**config.mk**
```make
export PLATFORM = asap7
export DESIGN_NAME = i2c_bus_arbiter
export DESIGN_NICKNAME = d
export VERILOG_FILES = /design/src/rtl/i2c_bus_arbiter.sv
export SDC_FILE = /design/constraint.sdc
export NUM_CORES = 1
export LEC_CHECK = 0
export ABC_AREA = 1
export BUFFER_PORTS_ARGS = -buffer_cell BUFx2_ASAP7_75t_R
export CAP_MARGIN = 40
export CORE_UTILIZATION = 45
export CORNER = BC
export CTS_CLUSTER_DIAMETER = 50
export DETAILED_ROUTE_END_ITERATION = 7
export PLACE_DENSITY = 0.64
export SLEW_MARGIN = 20
export SYNTH_ARGS = -nofsm -noshare
export SYNTH_HDL_FRONTEND = slang
export SYNTH_SLANG_ARGS = --single-unit
```
**constraint.sdc**
```tcl
# times in ps, capacitances in fF
create_clock -name clock -period 560 [get_ports clock]
set_input_delay 56 -clock clock [delete_from_list [all_inputs] [get_ports clock]]
set_output_delay 56 -clock clock [all_outputs]
set_load 1 [all_outputs]
```
**src/rtl/i2c_bus_arbiter.sv**
```systemverilog
`default_nettype none
// ============================================================================
// Module   : i2c_bus_arbiter
// Purpose  : Round-robin owner selection for one shared open-drain I2C bus.
//            Only the granted master's SCL/SDA drives reach the pads; an idle
//            gap separates owners and an optional watchdog revokes a grant
//            that is held too long.
// Revision : 1.0 - initial release
// ============================================================================
module i2c_bus_arbiter #(
  parameter int unsigned REQUESTER_COUNT = 4,
  parameter int unsigned GAP_CYCLES      = 64,
  parameter logic [31:0] TIMEOUT_CYCLES  = 32'd0
) (
  input  logic                               clock,
  input  logic                               reset,
  input  logic [REQUESTER_COUNT-1:0]         request,
  output logic [REQUESTER_COUNT-1:0]         grant,
  input  logic [REQUESTER_COUNT-1:0]         scl_output_vector,
  input  logic [REQUESTER_COUNT-1:0]         sda_output_vector,
  output logic                               scl_output,
  output logic                               sda_output,
  output logic [$clog2(REQUESTER_COUNT)-1:0] owner,
  output logic                               busy,
  output logic                               timeout
);

  localparam int unsigned c_owner_w = $clog2(REQUESTER_COUNT);

  // Last gap count value; a zero gap still spends one cycle in the gap state.
  localparam logic [15:0] c_gap_last =
    (GAP_CYCLES == 0) ? 16'd0 : 16'(GAP_CYCLES - 1);

  // Watchdog fires on the edge that would complete TIMEOUT_CYCLES of ownership.
  localparam logic [31:0] c_wd_last = TIMEOUT_CYCLES - 32'd1;
  localparam logic        c_wd_on   = (TIMEOUT_CYCLES != 32'd0);

  // Owner resets to the top index so that master 0 is searched first.
  localparam logic [c_owner_w-1:0]       c_owner_rst = c_owner_w'(REQUESTER_COUNT - 1);
  localparam logic [REQUESTER_COUNT-1:0] c_one_hot0  = REQUESTER_COUNT'(1);

  typedef enum logic [1:0] {
    ST_IDLE    = 2'd0,
    ST_GRANTED = 2'd1,
    ST_GAP     = 2'd2
  } state_t;

  state_t                       r_state;
  logic [REQUESTER_COUNT-1:0]   r_grant;
  logic [REQUESTER_COUNT-1:0]   r_mask;
  logic [c_owner_w-1:0]         r_owner;
  logic                         r_timeout;
  logic [15:0]                  r_gap_cnt;
  logic [31:0]                  r_wd_cnt;

  logic [REQUESTER_COUNT-1:0]   w_eligible;
  logic                         w_found;
  logic [c_owner_w-1:0]         w_winner;
  logic                         w_owner_req;
  logic                         w_wd_expire;

  assign w_eligible  = request & ~r_mask;
  assign w_owner_req = request[r_owner];
  assign w_wd_expire = c_wd_on && (r_wd_cnt == c_wd_last);

  // Round-robin search: first eligible master after the current owner, wrapping.
  always_comb begin
    w_found  = 1'b0;
    w_winner = r_owner;
    for (int k = 1; k <= int'(REQUESTER_COUNT); k++) begin
      if (!w_found &&
          w_eligible[(int'(r_owner) + k) % int'(REQUESTER_COUNT)]) begin
        w_found  = 1'b1;
        w_winner = c_owner_w'((int'(r_owner) + k) % int'(REQUESTER_COUNT));
      end
    end
  end

  // Arbitration FSM with registered grant, owner, timeout pulse and mask.
  always_ff @(posedge clock or posedge reset) begin
    if (reset) begin
      r_state   <= ST_IDLE;
      r_grant   <= '0;
      r_mask    <= '0;
      r_owner   <= c_owner_rst;
      r_timeout <= 1'b0;
      r_gap_cnt <= '0;
      r_wd_cnt  <= '0;
    end else begin
      r_timeout <= 1'b0;
      // A master that lets go of request is forgiven for an earlier timeout.
      r_mask    <= r_mask & request;

      case (r_state)
        ST_IDLE: begin
          if (w_found) begin
            r_grant  <= c_one_hot0 << w_winner;
            r_owner  <= w_winner;
            r_wd_cnt <= '0;
            r_state  <= ST_GRANTED;
          end
        end

        ST_GRANTED: begin
          if (!w_owner_req) begin
            // Normal release wins over a watchdog expiring on the same edge.
            r_grant   <= '0;
            r_gap_cnt <= '0;
            r_state   <= ST_GAP;
          end else if (w_wd_expire) begin
            r_grant   <= '0;
            r_timeout <= 1'b1;
            r_mask    <= (r_mask & request) | r_grant;
            r_gap_cnt <= '0;
            r_state   <= ST_GAP;
          end else if (c_wd_on) begin
            r_wd_cnt <= r_wd_cnt + 32'd1;
          end
        end

        ST_GAP: begin
          if (r_gap_cnt == c_gap_last) begin
            r_state <= ST_IDLE;
          end else begin
            r_gap_cnt <= r_gap_cnt + 16'd1;
          end
        end

        default: begin
          r_grant <= '0;
          r_state <= ST_IDLE;
        end
      endcase
    end
  end

  // Pad mux: only the owner's drives pass while granted; otherwise release.
  always_comb begin
    scl_output = 1'b1;
    sda_output = 1'b1;
    if (r_state == ST_GRANTED) begin
      scl_output = scl_output_vector[r_owner];
      sda_output = sda_output_vector[r_owner];
    end
  end

  assign grant   = r_grant;
  assign owner   = r_owner;
  assign timeout = r_timeout;
  assign busy    = |r_grant;

endmodule
`default_nettype wire

```
==> flow_metrics.env, run 1 <==
export IMPL_grt_max_degree=20
export IMPL_nets=294
export IMPL_final_hold_viol_count=0
export IMPL_cts_root_buf="BUFx2"
export IMPL_drc=0
export IMPL_syn_to_final_growth_pct=12.9
export IMPL_cts_setup_buffers=0
export IMPL_place_ws_ps=288
export IMPL_dr_total_vias=1969
export IMPL_cts_htree_levels=1
export IMPL_critPathLaunchType="flip-flop"
export IMPL_via_per_inst=5.83
export IMPL_synthCells=231
export IMPL_tritoncts="built"
export IMPL_start_util_pct=46.2
export IMPL_clkSlewWorstSetupHoldPaths_ps=33
export IMPL_critPathRequiredTime_ps=504
export IMPL_finClkSkew_ps=3.44
export IMPL_first_pass_iters=3
export IMPL_core_region_area_um2=66.5
export IMPL_max_freq_mhz=3360
export IMPL_top_layer_used="M5"
export IMPL_r2r_setup_slack_ps=283
export IMPL_ys_ff_latch=28
export IMPL_irDropWorstVdd_v=0.00104
export IMPL_ys_flop_type="DFFASRHQNx1"
export IMPL_wl_um=490
export IMPL_min_period_over_period_pct=53.1
export IMPL_power_density_mw_per_mm2=2790
export IMPL_portBuffers=22
export IMPL_clock_sinks=28
export IMPL_fp_row_count=30
export IMPL_path_class="flip-flop to output port"
export IMPL_grtUsageTotal_pct=5.86
export IMPL_drt_iter0_drc=47
export IMPL_place_congestion=0.547
export IMPL_yosysWarnings=1
export IMPL_grt_overflow_total=0
export IMPL_wire_per_inst_um=1.45
export IMPL_slew_headroom_pct=50.1
export IMPL_max_clock_path_buffers=2
export IMPL_worst_ep_arrival_time_ps=242
export IMPL_io_pins=24
export IMPL_holdWs_ps=28.9
export IMPL_route_m3_wl_um=236
export IMPL_crit_path_max_fanout=19
export IMPL_dp_hpwl_um=401
export IMPL_fin_tns_setup_ps=0
export IMPL_rsz0062_at_grt="no"
export IMPL_syn_area_um2=30.7
export IMPL_num_antenna_cells=0
export IMPL_antenna_left=0
export IMPL_min_path_type="input port to asynchronous set/reset pin"
export IMPL_cts_buffers=3
export IMPL_worst_skew_pair_late_latency_ps=37
export IMPL_cts_resized=0
export IMPL_yosysUniqueCellTypes=31
export IMPL_drv_cap=0
export IMPL_grt_pass1_vias=1841
export IMPL_synthArstFlopShare_pct=100
export IMPL_cts_hold_buf=0
export IMPL_period_minus_slack_ps=298
export IMPL_dieArea_um2=105
export IMPL_cellLeakagePower_uw=0.0198
export IMPL_avgSynthCellArea_um2=0.133
export IMPL_end_kind="output port"
export IMPL_wl_m4_um=26
export IMPL_tightest_slew_ps=160
export IMPL_die_h_um=10.3
export IMPL_die_w_um=10.3
export IMPL_setup_ws_ps=262
export IMPL_dp_cells=335
export IMPL_outcome="finished, final reports clean"
export IMPL_grt_pass1_wl_um=833
export IMPL_drv_slew=0
export IMPL_stdcell_count=338
export IMPL_yosysSeqAreaShare_pct=34.6
export IMPL_setup_viol=0
export IMPL_wl_m2_um=217
export IMPL_drive_gt1_share_pct=25.2
[report_power, final]
group / total (uW) / switching (uW) / internal, uW
clock network: 28.9 / 21.5 / 7.41
registers: 52.5 / 0.0000000000000432 / 52.5
logic: 15.1 / 9.50 / 5.61
[final cells by class]
| class | count | area (um^2) |
|---|---|---|
| Fill cell | 384 | 31.8 |
| Multi-Input combinational cell | 158 | 17.2 |
| Sequential cell | 28 | 10.6 |
| Timing Repair Buffer | 23 | 1.84 |
| Tap cell | 60 | 1.75 |
| Inverter | 37 | 1.74 |
| Tie cell | 29 | 1.27 |
| Clock buffer | 3 | 0.219 |
[worst max-delay path, cell delays in order (launching register included)]
cell	delay [ps]
DFFASRHQNx1	105
INVx5	33
OA21x2	23
AO221x1	22
BUFx2	14
[per-stage QoR]
| stage | util (%) | area (um^2) | power (uW) |
|---|---|---|---|
| 4_1_cts | 52.1 | 34.7 | 97.6 |
| 3_3_place_gp | 51.4 | 34.2 | 68.8 |
| 2_1_floorplan | - | 31.9 | 65.3 |
| 5_1_grt | 52.1 | 34.7 | 100 |
| 3_5_place_dp | 51.8 | 34.4 | 69.4 |
| 6_report | 52.1 | 34.7 | 96.6 |
[sequential cells by signal, summed over array words and instances, names as in the netlist]
name,cells
owner,2
grant,4
r_gap_cnt,16
r_mask,4
r_state,2
[layer usage]
| metal | vias up | global-route usage [%] |
|---|---|---|
| M1 | 813 | - |
| M2 | 1072 | 14.4 |
| M3 | 67 | 11.4 |
| M4 | 17 | 1.61 |
| M5 | 0 | 1.09 |
| M6 | 0 | 0 |
| M7 | - | 0 |
[cell usage after synthesis, drive strengths merged (3+ instances only)]
library cell	n	area [um^2]
OAI21	19	2.22
OR2	6	0.525
AO32	5	0.583
NAND3	3	0.481
AND2	11	0.962
AO21	10	0.875
DFFASRHQN	28	10.6
BUF	6	1.04
OR4	3	0.306
XNOR2	4	0.642
AND3	8	0.714
NAND2	25	2.30
OAI22	5	0.729
AOI21	15	1.75
NOR2	23	2.13
INV	37	1.74
OA21	3	0.306
XOR2	12	1.95
[layout by cell type, fill, tap and decap left out, types with 3 or more instances in the layout]
master	Yosys	routed
OA21x2	3	3
INVx2	4	4
NAND2x1	23	23
AOI21x1	15	15
AO21x1	10	10
XOR2x2	10	10
AND3x1	7	7
OAI22x1	5	5
TIEHIx1	1	28
NOR2x1	21	21
INVx1	32	32
AO32x1	5	5
OR2x2	6	6
BUFx2	1	25
NAND3x1	3	3
XNOR2x2	4	4
OAI21x1	19	19
OR4x1	3	3
DFFASRHQNx1	28	28
AND2x2	11	11
[final timing paths]
check / from / endpoint / cells past startpoint
max: owner[0]$_DFFE_PP1P_ / scl_output / 4
min: reset / r_gap_cnt[3]$_DFFE_PP0P_ / 2
max reg2reg: owner[0]$_DFFE_PP1P_ / grant[2]$_DFFE_PP0P_ / 9
min reg2reg: r_gap_cnt[15]$_DFFE_PP0P_ / r_gap_cnt[15]$_DFFE_PP0P_ / 1
max in group asynchronous: reset / owner[1]$_DFFE_PP1P_ / 3
min in group clock: request[0] / r_mask[0]$_DFF_PP0_ / 3
[cells by family after synthesis]
group,share of synthesized area (%)
other,0.285
DFF,34.6
AOI/OAI and AO/OA,22.8
buffers and inverters,9.02
xor gates and xnor gates,8.45
and+or+nand+nor,24.8
Power figures use the tool's default switching activity.
==> run 2: changes to the inputs <==
Clock period 560 ps to 275 ps, I/O delays scaled along.
==> run 2 against run 1 <==
Die area stayed put. Register-to-register slack got worse by 240 ps. Clock skew grew 0.37 ps. Sequential share of layout area decreased by 0.22 points. Sequential cell count is the same. Via count rose by 4.0%. Non-clock buffer count increased by 4. Final area rose by 0.72%. Total power is 110% higher. Routed wire length up 1.6%. Worst hold slack lost 23 ps. Critical endpoint is now grant[0]$_DFFE_PP0P_. Largest power group unchanged. Highest routed layer unchanged.
==> flow_metrics.env, run 2 (synthesis gave the netlist of run 1 again) <==
export IMPL_outcome="finished, final reports clean"
export IMPL_largest_reg_flops=16
export IMPL_dieArea_um2=105
export IMPL_portBuffers=22
export IMPL_die_h_um=10.3
export IMPL_die_w_um=10.3
export IMPL_worstHoldStart="request[2]"
export IMPL_fin_tns_setup_ps=0
export IMPL_slew_headroom_pct=62.3
export IMPL_io_pins=24
export IMPL_cts_htree_levels=1
export IMPL_end_kind="flip-flop"
export IMPL_crit_slowest_cell="DFFASRHQNx1"
export IMPL_finClkSkew_ps=3.80
export IMPL_clkSlewWorstSetupHoldPaths_ps=35
export IMPL_setup_viol=0
export IMPL_stdcell_area_um2=34.9
export IMPL_drv_cap=0
export IMPL_cts_setup_buffers=0
export IMPL_dp_hpwl_um=400
export IMPL_worst_hold_path_endpoint="r_mask[2]$_DFF_PP0_"
export IMPL_antenna_left=0
export IMPL_max_stage_delay_ps=44
export IMPL_drv_slew=0
export IMPL_irDropWorstVdd_v=0.00238
export IMPL_power_density_mw_per_mm2=5820
export IMPL_max_clock_path_buffers=2
export IMPL_crit_chain="BUFx3 -> INVx5 -> AOI21x1 -> NOR2x1 -> NOR2x1 -> NAND3x1 -> INVx1 -> AOI21x1 -> OR2x2 -> OAI21x1"
export IMPL_tightest_slew_ps=121
export IMPL_nets=298
export IMPL_grt_pass1_wl_um=856
export IMPL_via_per_inst=5.97
export IMPL_r2r_setup_slack_ps=45
export IMPL_final_hold_viol_count=0
export IMPL_drc=0
export IMPL_worst_ep_arrival_time_ps=258
export IMPL_core_region_area_um2=66.5
export IMPL_min_period_over_period_pct=83.6
export IMPL_syn_to_final_growth_pct=13.7
export IMPL_dr_total_vias=2048
export IMPL_place_congestion=0.543
export IMPL_max_freq_mhz=4350
export IMPL_critPathLaunchType="flip-flop"
export IMPL_cts_buffers=3
export IMPL_path_class="flip-flop to flip-flop"
export IMPL_largest_register="r_gap_cnt"
export IMPL_grt_pass1_vias=1902
export IMPL_clock_sinks=28
export IMPL_grt_max_degree=20
export IMPL_cellLeakagePower_uw=0.0201
export IMPL_cts_hold_buf=0
export IMPL_drt_iter0_drc=26
export IMPL_drive_gt1_share_pct=26.5
export IMPL_first_pass_iters=2
export IMPL_grt_overflow_total=0
export IMPL_fp_row_count=30
export IMPL_worst_skew_pair_late_latency_ps=39
export IMPL_stdcell_count=343
export IMPL_dp_cells=337
export IMPL_regToRegEndpoint="grant[0]$_DFFE_PP0P_"
export IMPL_wire_per_inst_um=1.45
export IMPL_tritoncts="built"
export IMPL_start_util_pct=46.2
export IMPL_whs_path_depth=3
export IMPL_mostFrequentLayoutCell="INVx1"
export IMPL_cts_root_buf="BUFx2"
export IMPL_period_minus_slack_ps=230
export IMPL_cts_resized=0
export IMPL_crit_path_max_fanout=19
export IMPL_grtUsageTotal_pct=6.03
export IMPL_min_path_type="input port to flip-flop"
export IMPL_rr_worst_depth=10
export IMPL_layout_common_cells="INVx1, DFFASRHQNx1, TIEHIx1"
export IMPL_wl_um=498
export IMPL_r2r_start="owner[0]$_DFFE_PP1P_"
export IMPL_dpl_cell_area_um2=34.5
export IMPL_critPathRequiredTime_ps=303
export IMPL_num_antenna_cells=0
export IMPL_rsz0062_at_grt="no"
export IMPL_holdWs_ps=6.34
run 2: changes by cell type in the layout (fill, tap and decap cells not counted), sizes merged:
cell  previous run  this run
BUF             26        30
INV             37        38
run 2: how the worst max path moves through the flow:
stage / start / to / slack [ps] / depth (start not counted)
detailed placement: owner[0]$_DFFE_PP1P_ / grant[0]$_DFFE_PP0P_ / 53 / 10
floorplan: owner[0]$_DFFE_PP1P_ / grant[1]$_DFFE_PP0P_ / 72 / 10
CTS: owner[0]$_DFFE_PP1P_ / scl_output / 48 / 5
global route: owner[0]$_DFFE_PP1P_ / grant[2]$_DFFE_PP0P_ / 37 / 10
finish: owner[0]$_DFFE_PP1P_ / grant[0]$_DFFE_PP0P_ / 45 / 10
global placement: owner[0]$_DFFE_PP1P_ / r_gap_cnt[7]$_DFFE_PP0P_ / 56 / 9
run 2: metrics by stage:
stage | utilization, % | setup slack [ps] | power, uW
floorplan | - | 72.2 | 133
global route | 52.5 | 37.1 | 211
finish | 52.5 | 45.0 | 203
global placement | 51.8 | 55.6 | 140
detailed placement | 51.8 | 53.2 | 140
CTS | 52.3 | 47.7 | 206
run 2: final cells by class:
class	count	area [um^2]
well taps	60	1.75
repair buffers	27	2.01
tie cells	29	1.27
flip-flops and latches	28	10.6
inverters	37	1.74
multi-input cells	158	17.2
clock buffers	3	0.219
fillers	381	31.6
clock inverters	1	0.0729
run 2: power breakdown:
| group | switching [uW] | total (uW) | internal, uW | leakage [uW] |
|---|---|---|---|---|
| Combinational | 19.5 | 30.5 | 11.0 | 0.0166 |
| Sequential | 0.0000000000000869 | 107 | 107 | 0.00324 |
| Clock | 48.4 | 65.7 | 17.3 | 0.000179 |
run 2: routing by layer:
layer | GRT usage (%) | wire length, um
M7 | 0 | 0
M5 | 1.21 | 10
M6 | 0 | 0
M3 | 11.0 | 228
M2 | 15.8 | 232
M4 | 1.46 | 26
run 2: worst max-delay path, delay by kind of cell, from the launching register on:
family	cells	cell delay, ps
flops	1	44
compound gates	3	44
buf+inv	3	60
simple gates	4	61
==> run 3: changes to the inputs <==
Settings changed: PLACE_DENSITY 0.64 to 0.67.
Clock period 275 ps to 200 ps, I/O delays scaled along.
==> run 3 against run 2 <==
First-iteration DRC count rose by 3.8%. The run now ends with negative setup slack unresolved. Final cell count rose by 10%. Non-clock buffer count rose by 36. Register-to-register slack got worse by 61 ps. Global-route usage rose by 0.63 points. Clock-buffer cell count did not move. Via count rose by 10%. Die area did not move. Routed wire length rose by 10%.
==> flow_metrics.env, run 3 (synthesis gave the netlist of run 1 again) <==
export IMPL_pwr_share_clk_pct=32.0
export IMPL_p_seq_share_pct=51.6
export IMPL_clkSlewWorstSetupHoldPaths_ps=38
export IMPL_max_stage_delay_ps=47
export IMPL_layout_common_cells="INVx1, BUFx3, BUFx2, DFFASRHQNx1, TIEHIx1"
export IMPL_io_pins=24
export IMPL_setup_ws_ps=-15.7
export IMPL_critPathLaunchType="flip-flop"
export IMPL_cts_root_buf="BUFx2"
export IMPL_path_class="flip-flop to flip-flop"
export IMPL_num_antenna_cells=0
export IMPL_cp_top_family="buffers and inverters"
export IMPL_cellLeakagePower_uw=0.0260
export IMPL_holdWs_ps=4.53
export IMPL_comb_power_share_pct=16.3
export IMPL_top_layer_used="M5"
export IMPL_r2r_start="owner[0]$_DFFE_PP1P_"
export IMPL_drive_gt1_share_pct=35.1
export IMPL_wl_um=549
export IMPL_internal_power_uw=190
export IMPL_route_m3_wl_um=279
export IMPL_min_path_type="input port to flip-flop"
export IMPL_cts_buffers=3
export IMPL_worst_ep_arrival_time_ps=244
export IMPL_irDropWorstVdd_v=0.00304
export IMPL_wire_per_inst_um=1.45
export IMPL_crit_start="owner[0]$_DFFE_PP1P_"
export IMPL_min_period_over_period_pct=108
export IMPL_dp_hpwl_um=442
export IMPL_syn_to_final_growth_pct=26.1
export IMPL_grt_pass1_wl_um=947
export IMPL_first_pass_iters=2
export IMPL_portBuffers=22
export IMPL_max_freq_mhz=4640
export IMPL_grtUsageTotal_pct=6.66
export IMPL_drv_cap=0
export IMPL_worstHoldStart="request[0]"
export IMPL_critPathRequiredTime_ps=228
export IMPL_nets=334
export IMPL_largest_reg_flops=16
export IMPL_swShare_pct=33.5
export IMPL_crit_slowest_cell="DFFASRHQNx1"
export IMPL_power_switching_uw=95.5
export IMPL_via_per_inst=5.96
export IMPL_wl_m2_um=219
export IMPL_grt_overflow_total=0
export IMPL_period_minus_slack_ps=216
export IMPL_drv_slew=0
export IMPL_end_kind="flip-flop"
export IMPL_core_region_area_um2=66.5
export IMPL_die_w_um=10.3
export IMPL_max_clock_path_buffers=2
export IMPL_fin_tns_setup_ps=-120
export IMPL_setup_viol=18
export IMPL_crit_path_max_fanout=7
export IMPL_dieArea_um2=105
export IMPL_largest_register="r_gap_cnt"
export IMPL_tightest_slew_ps=107
export IMPL_place_congestion=0.546
export IMPL_critPathBufInv=4
export IMPL_tritoncts="built"
export IMPL_grt_pass1_vias=2145
export IMPL_drt_iter0_drc=27
export IMPL_grt_max_degree=17
export IMPL_power_density_mw_per_mm2=7370
export IMPL_crit_chain="BUFx6f -> BUFx6f -> AOI21x1 -> BUFx3 -> NOR2x1 -> NOR2x1 -> BUFx3 -> OAI21x1 -> XOR2x1 -> NAND2x1 -> OAI21x1"
export IMPL_clock_sinks=28
export IMPL_cts_htree_levels=1
export IMPL_violations="negative setup slack"
export IMPL_outcome="complete, but fails checks"
export IMPL_fp_row_count=30
export IMPL_rsz0062_at_grt="yes"
export IMPL_dr_total_vias=2258
export IMPL_start_util_pct=46.2
export IMPL_final_hold_viol_count=0
export IMPL_wl_m4_um=38
export IMPL_finClkSkew_ps=4.84
export IMPL_drc=0
export IMPL_slew_headroom_pct=66.5
export IMPL_antenna_left=0
export IMPL_worst_skew_pair_late_latency_ps=40
export IMPL_die_h_um=10.3
==> run 3: cell types whose count changed in the layout (fill, tap and decap cells not counted), sizes merged <==
cell,before,now
BUF,30,66
==> run 3: power groups by stage <==
| stage | clock, uW | combinational (uW) | sequential (uW) |
|---|---|---|---|
| 5_1_grt | 97.8 | 49.3 | 147 |
| 3_3_place_gp | 0 | 42.4 | 152 |
| 4_1_cts | 93.2 | 45.2 | 147 |
| 3_5_place_dp | 0 | 42.3 | 152 |
| 6_report | 91.3 | 46.6 | 147 |
| 2_1_floorplan | 0 | 30.7 | 152 |
==> run 3: worst min-delay path, delay by kind of cell <==
| kind | cells | cell delay [ps] |
|---|---|---|
| buffers and inverters | 3 | 34 |
| AND/OR/NAND/NOR | 1 | 6 |
==> run 3: routing by layer <==
metal	GRT usage [%]	vias up
M3	14.0	95
M7	0	-
M2	15.2	1255
M1	-	893
M5	1.48	0
M4	1.46	15
M6	0	0
==> run 3: worst paths after layout <==
check	endpoint	slack, ps	depth (start not counted)
worst max-delay path	grant[3]$_DFFE_PP0P_	-16	11
worst min-delay path	r_mask[0]$_DFF_PP0_	5	4
worst max register to register	grant[3]$_DFFE_PP0P_	-16	11
worst min register to register	r_gap_cnt[15]$_DFFE_PP0P_	44	1
max in group asynchronous	r_gap_cnt[13]$_DFFE_PP0P_	132	4
min in group asynchronous	r_mask[0]$_DFF_PP0_	11	3
==> run 3: metrics by stage <==
step	total power, uW	setup slack, ps	util, %	instance area [um^2]	cells
2_1_floorplan	183	-0.585	-	31.9	258
3_3_place_gp	194	-2.52	54.7	36.4	358
3_5_place_dp	194	-1.57	54.7	36.4	358
4_1_cts	285	-11.0	57.5	38.2	375
5_1_grt	294	-19.8	58.2	38.7	379
6_report	285	-15.7	58.2	38.7	379
==> run 3: area by class of cell <==
| class | count | area (um^2) |
|---|---|---|
| fillers | 372 | 27.8 |
| flip-flops and latches | 28 | 10.6 |
| repair buffers | 63 | 5.50 |
| well taps | 60 | 1.75 |
| multi-input cells | 158 | 17.5 |
| tie cells | 29 | 1.27 |
| clock buffers | 3 | 0.219 |
| clock inverters | 1 | 0.0729 |
| inverters | 37 | 1.76 |
==> run 3: timing repair <==
item	CTS	global route
pin swaps	7	14
setup endpoints to repair	9	17
setup buffers	8	4
hold endpoints to repair	10	0
resized for setup	8	6
hold buffers	5	0
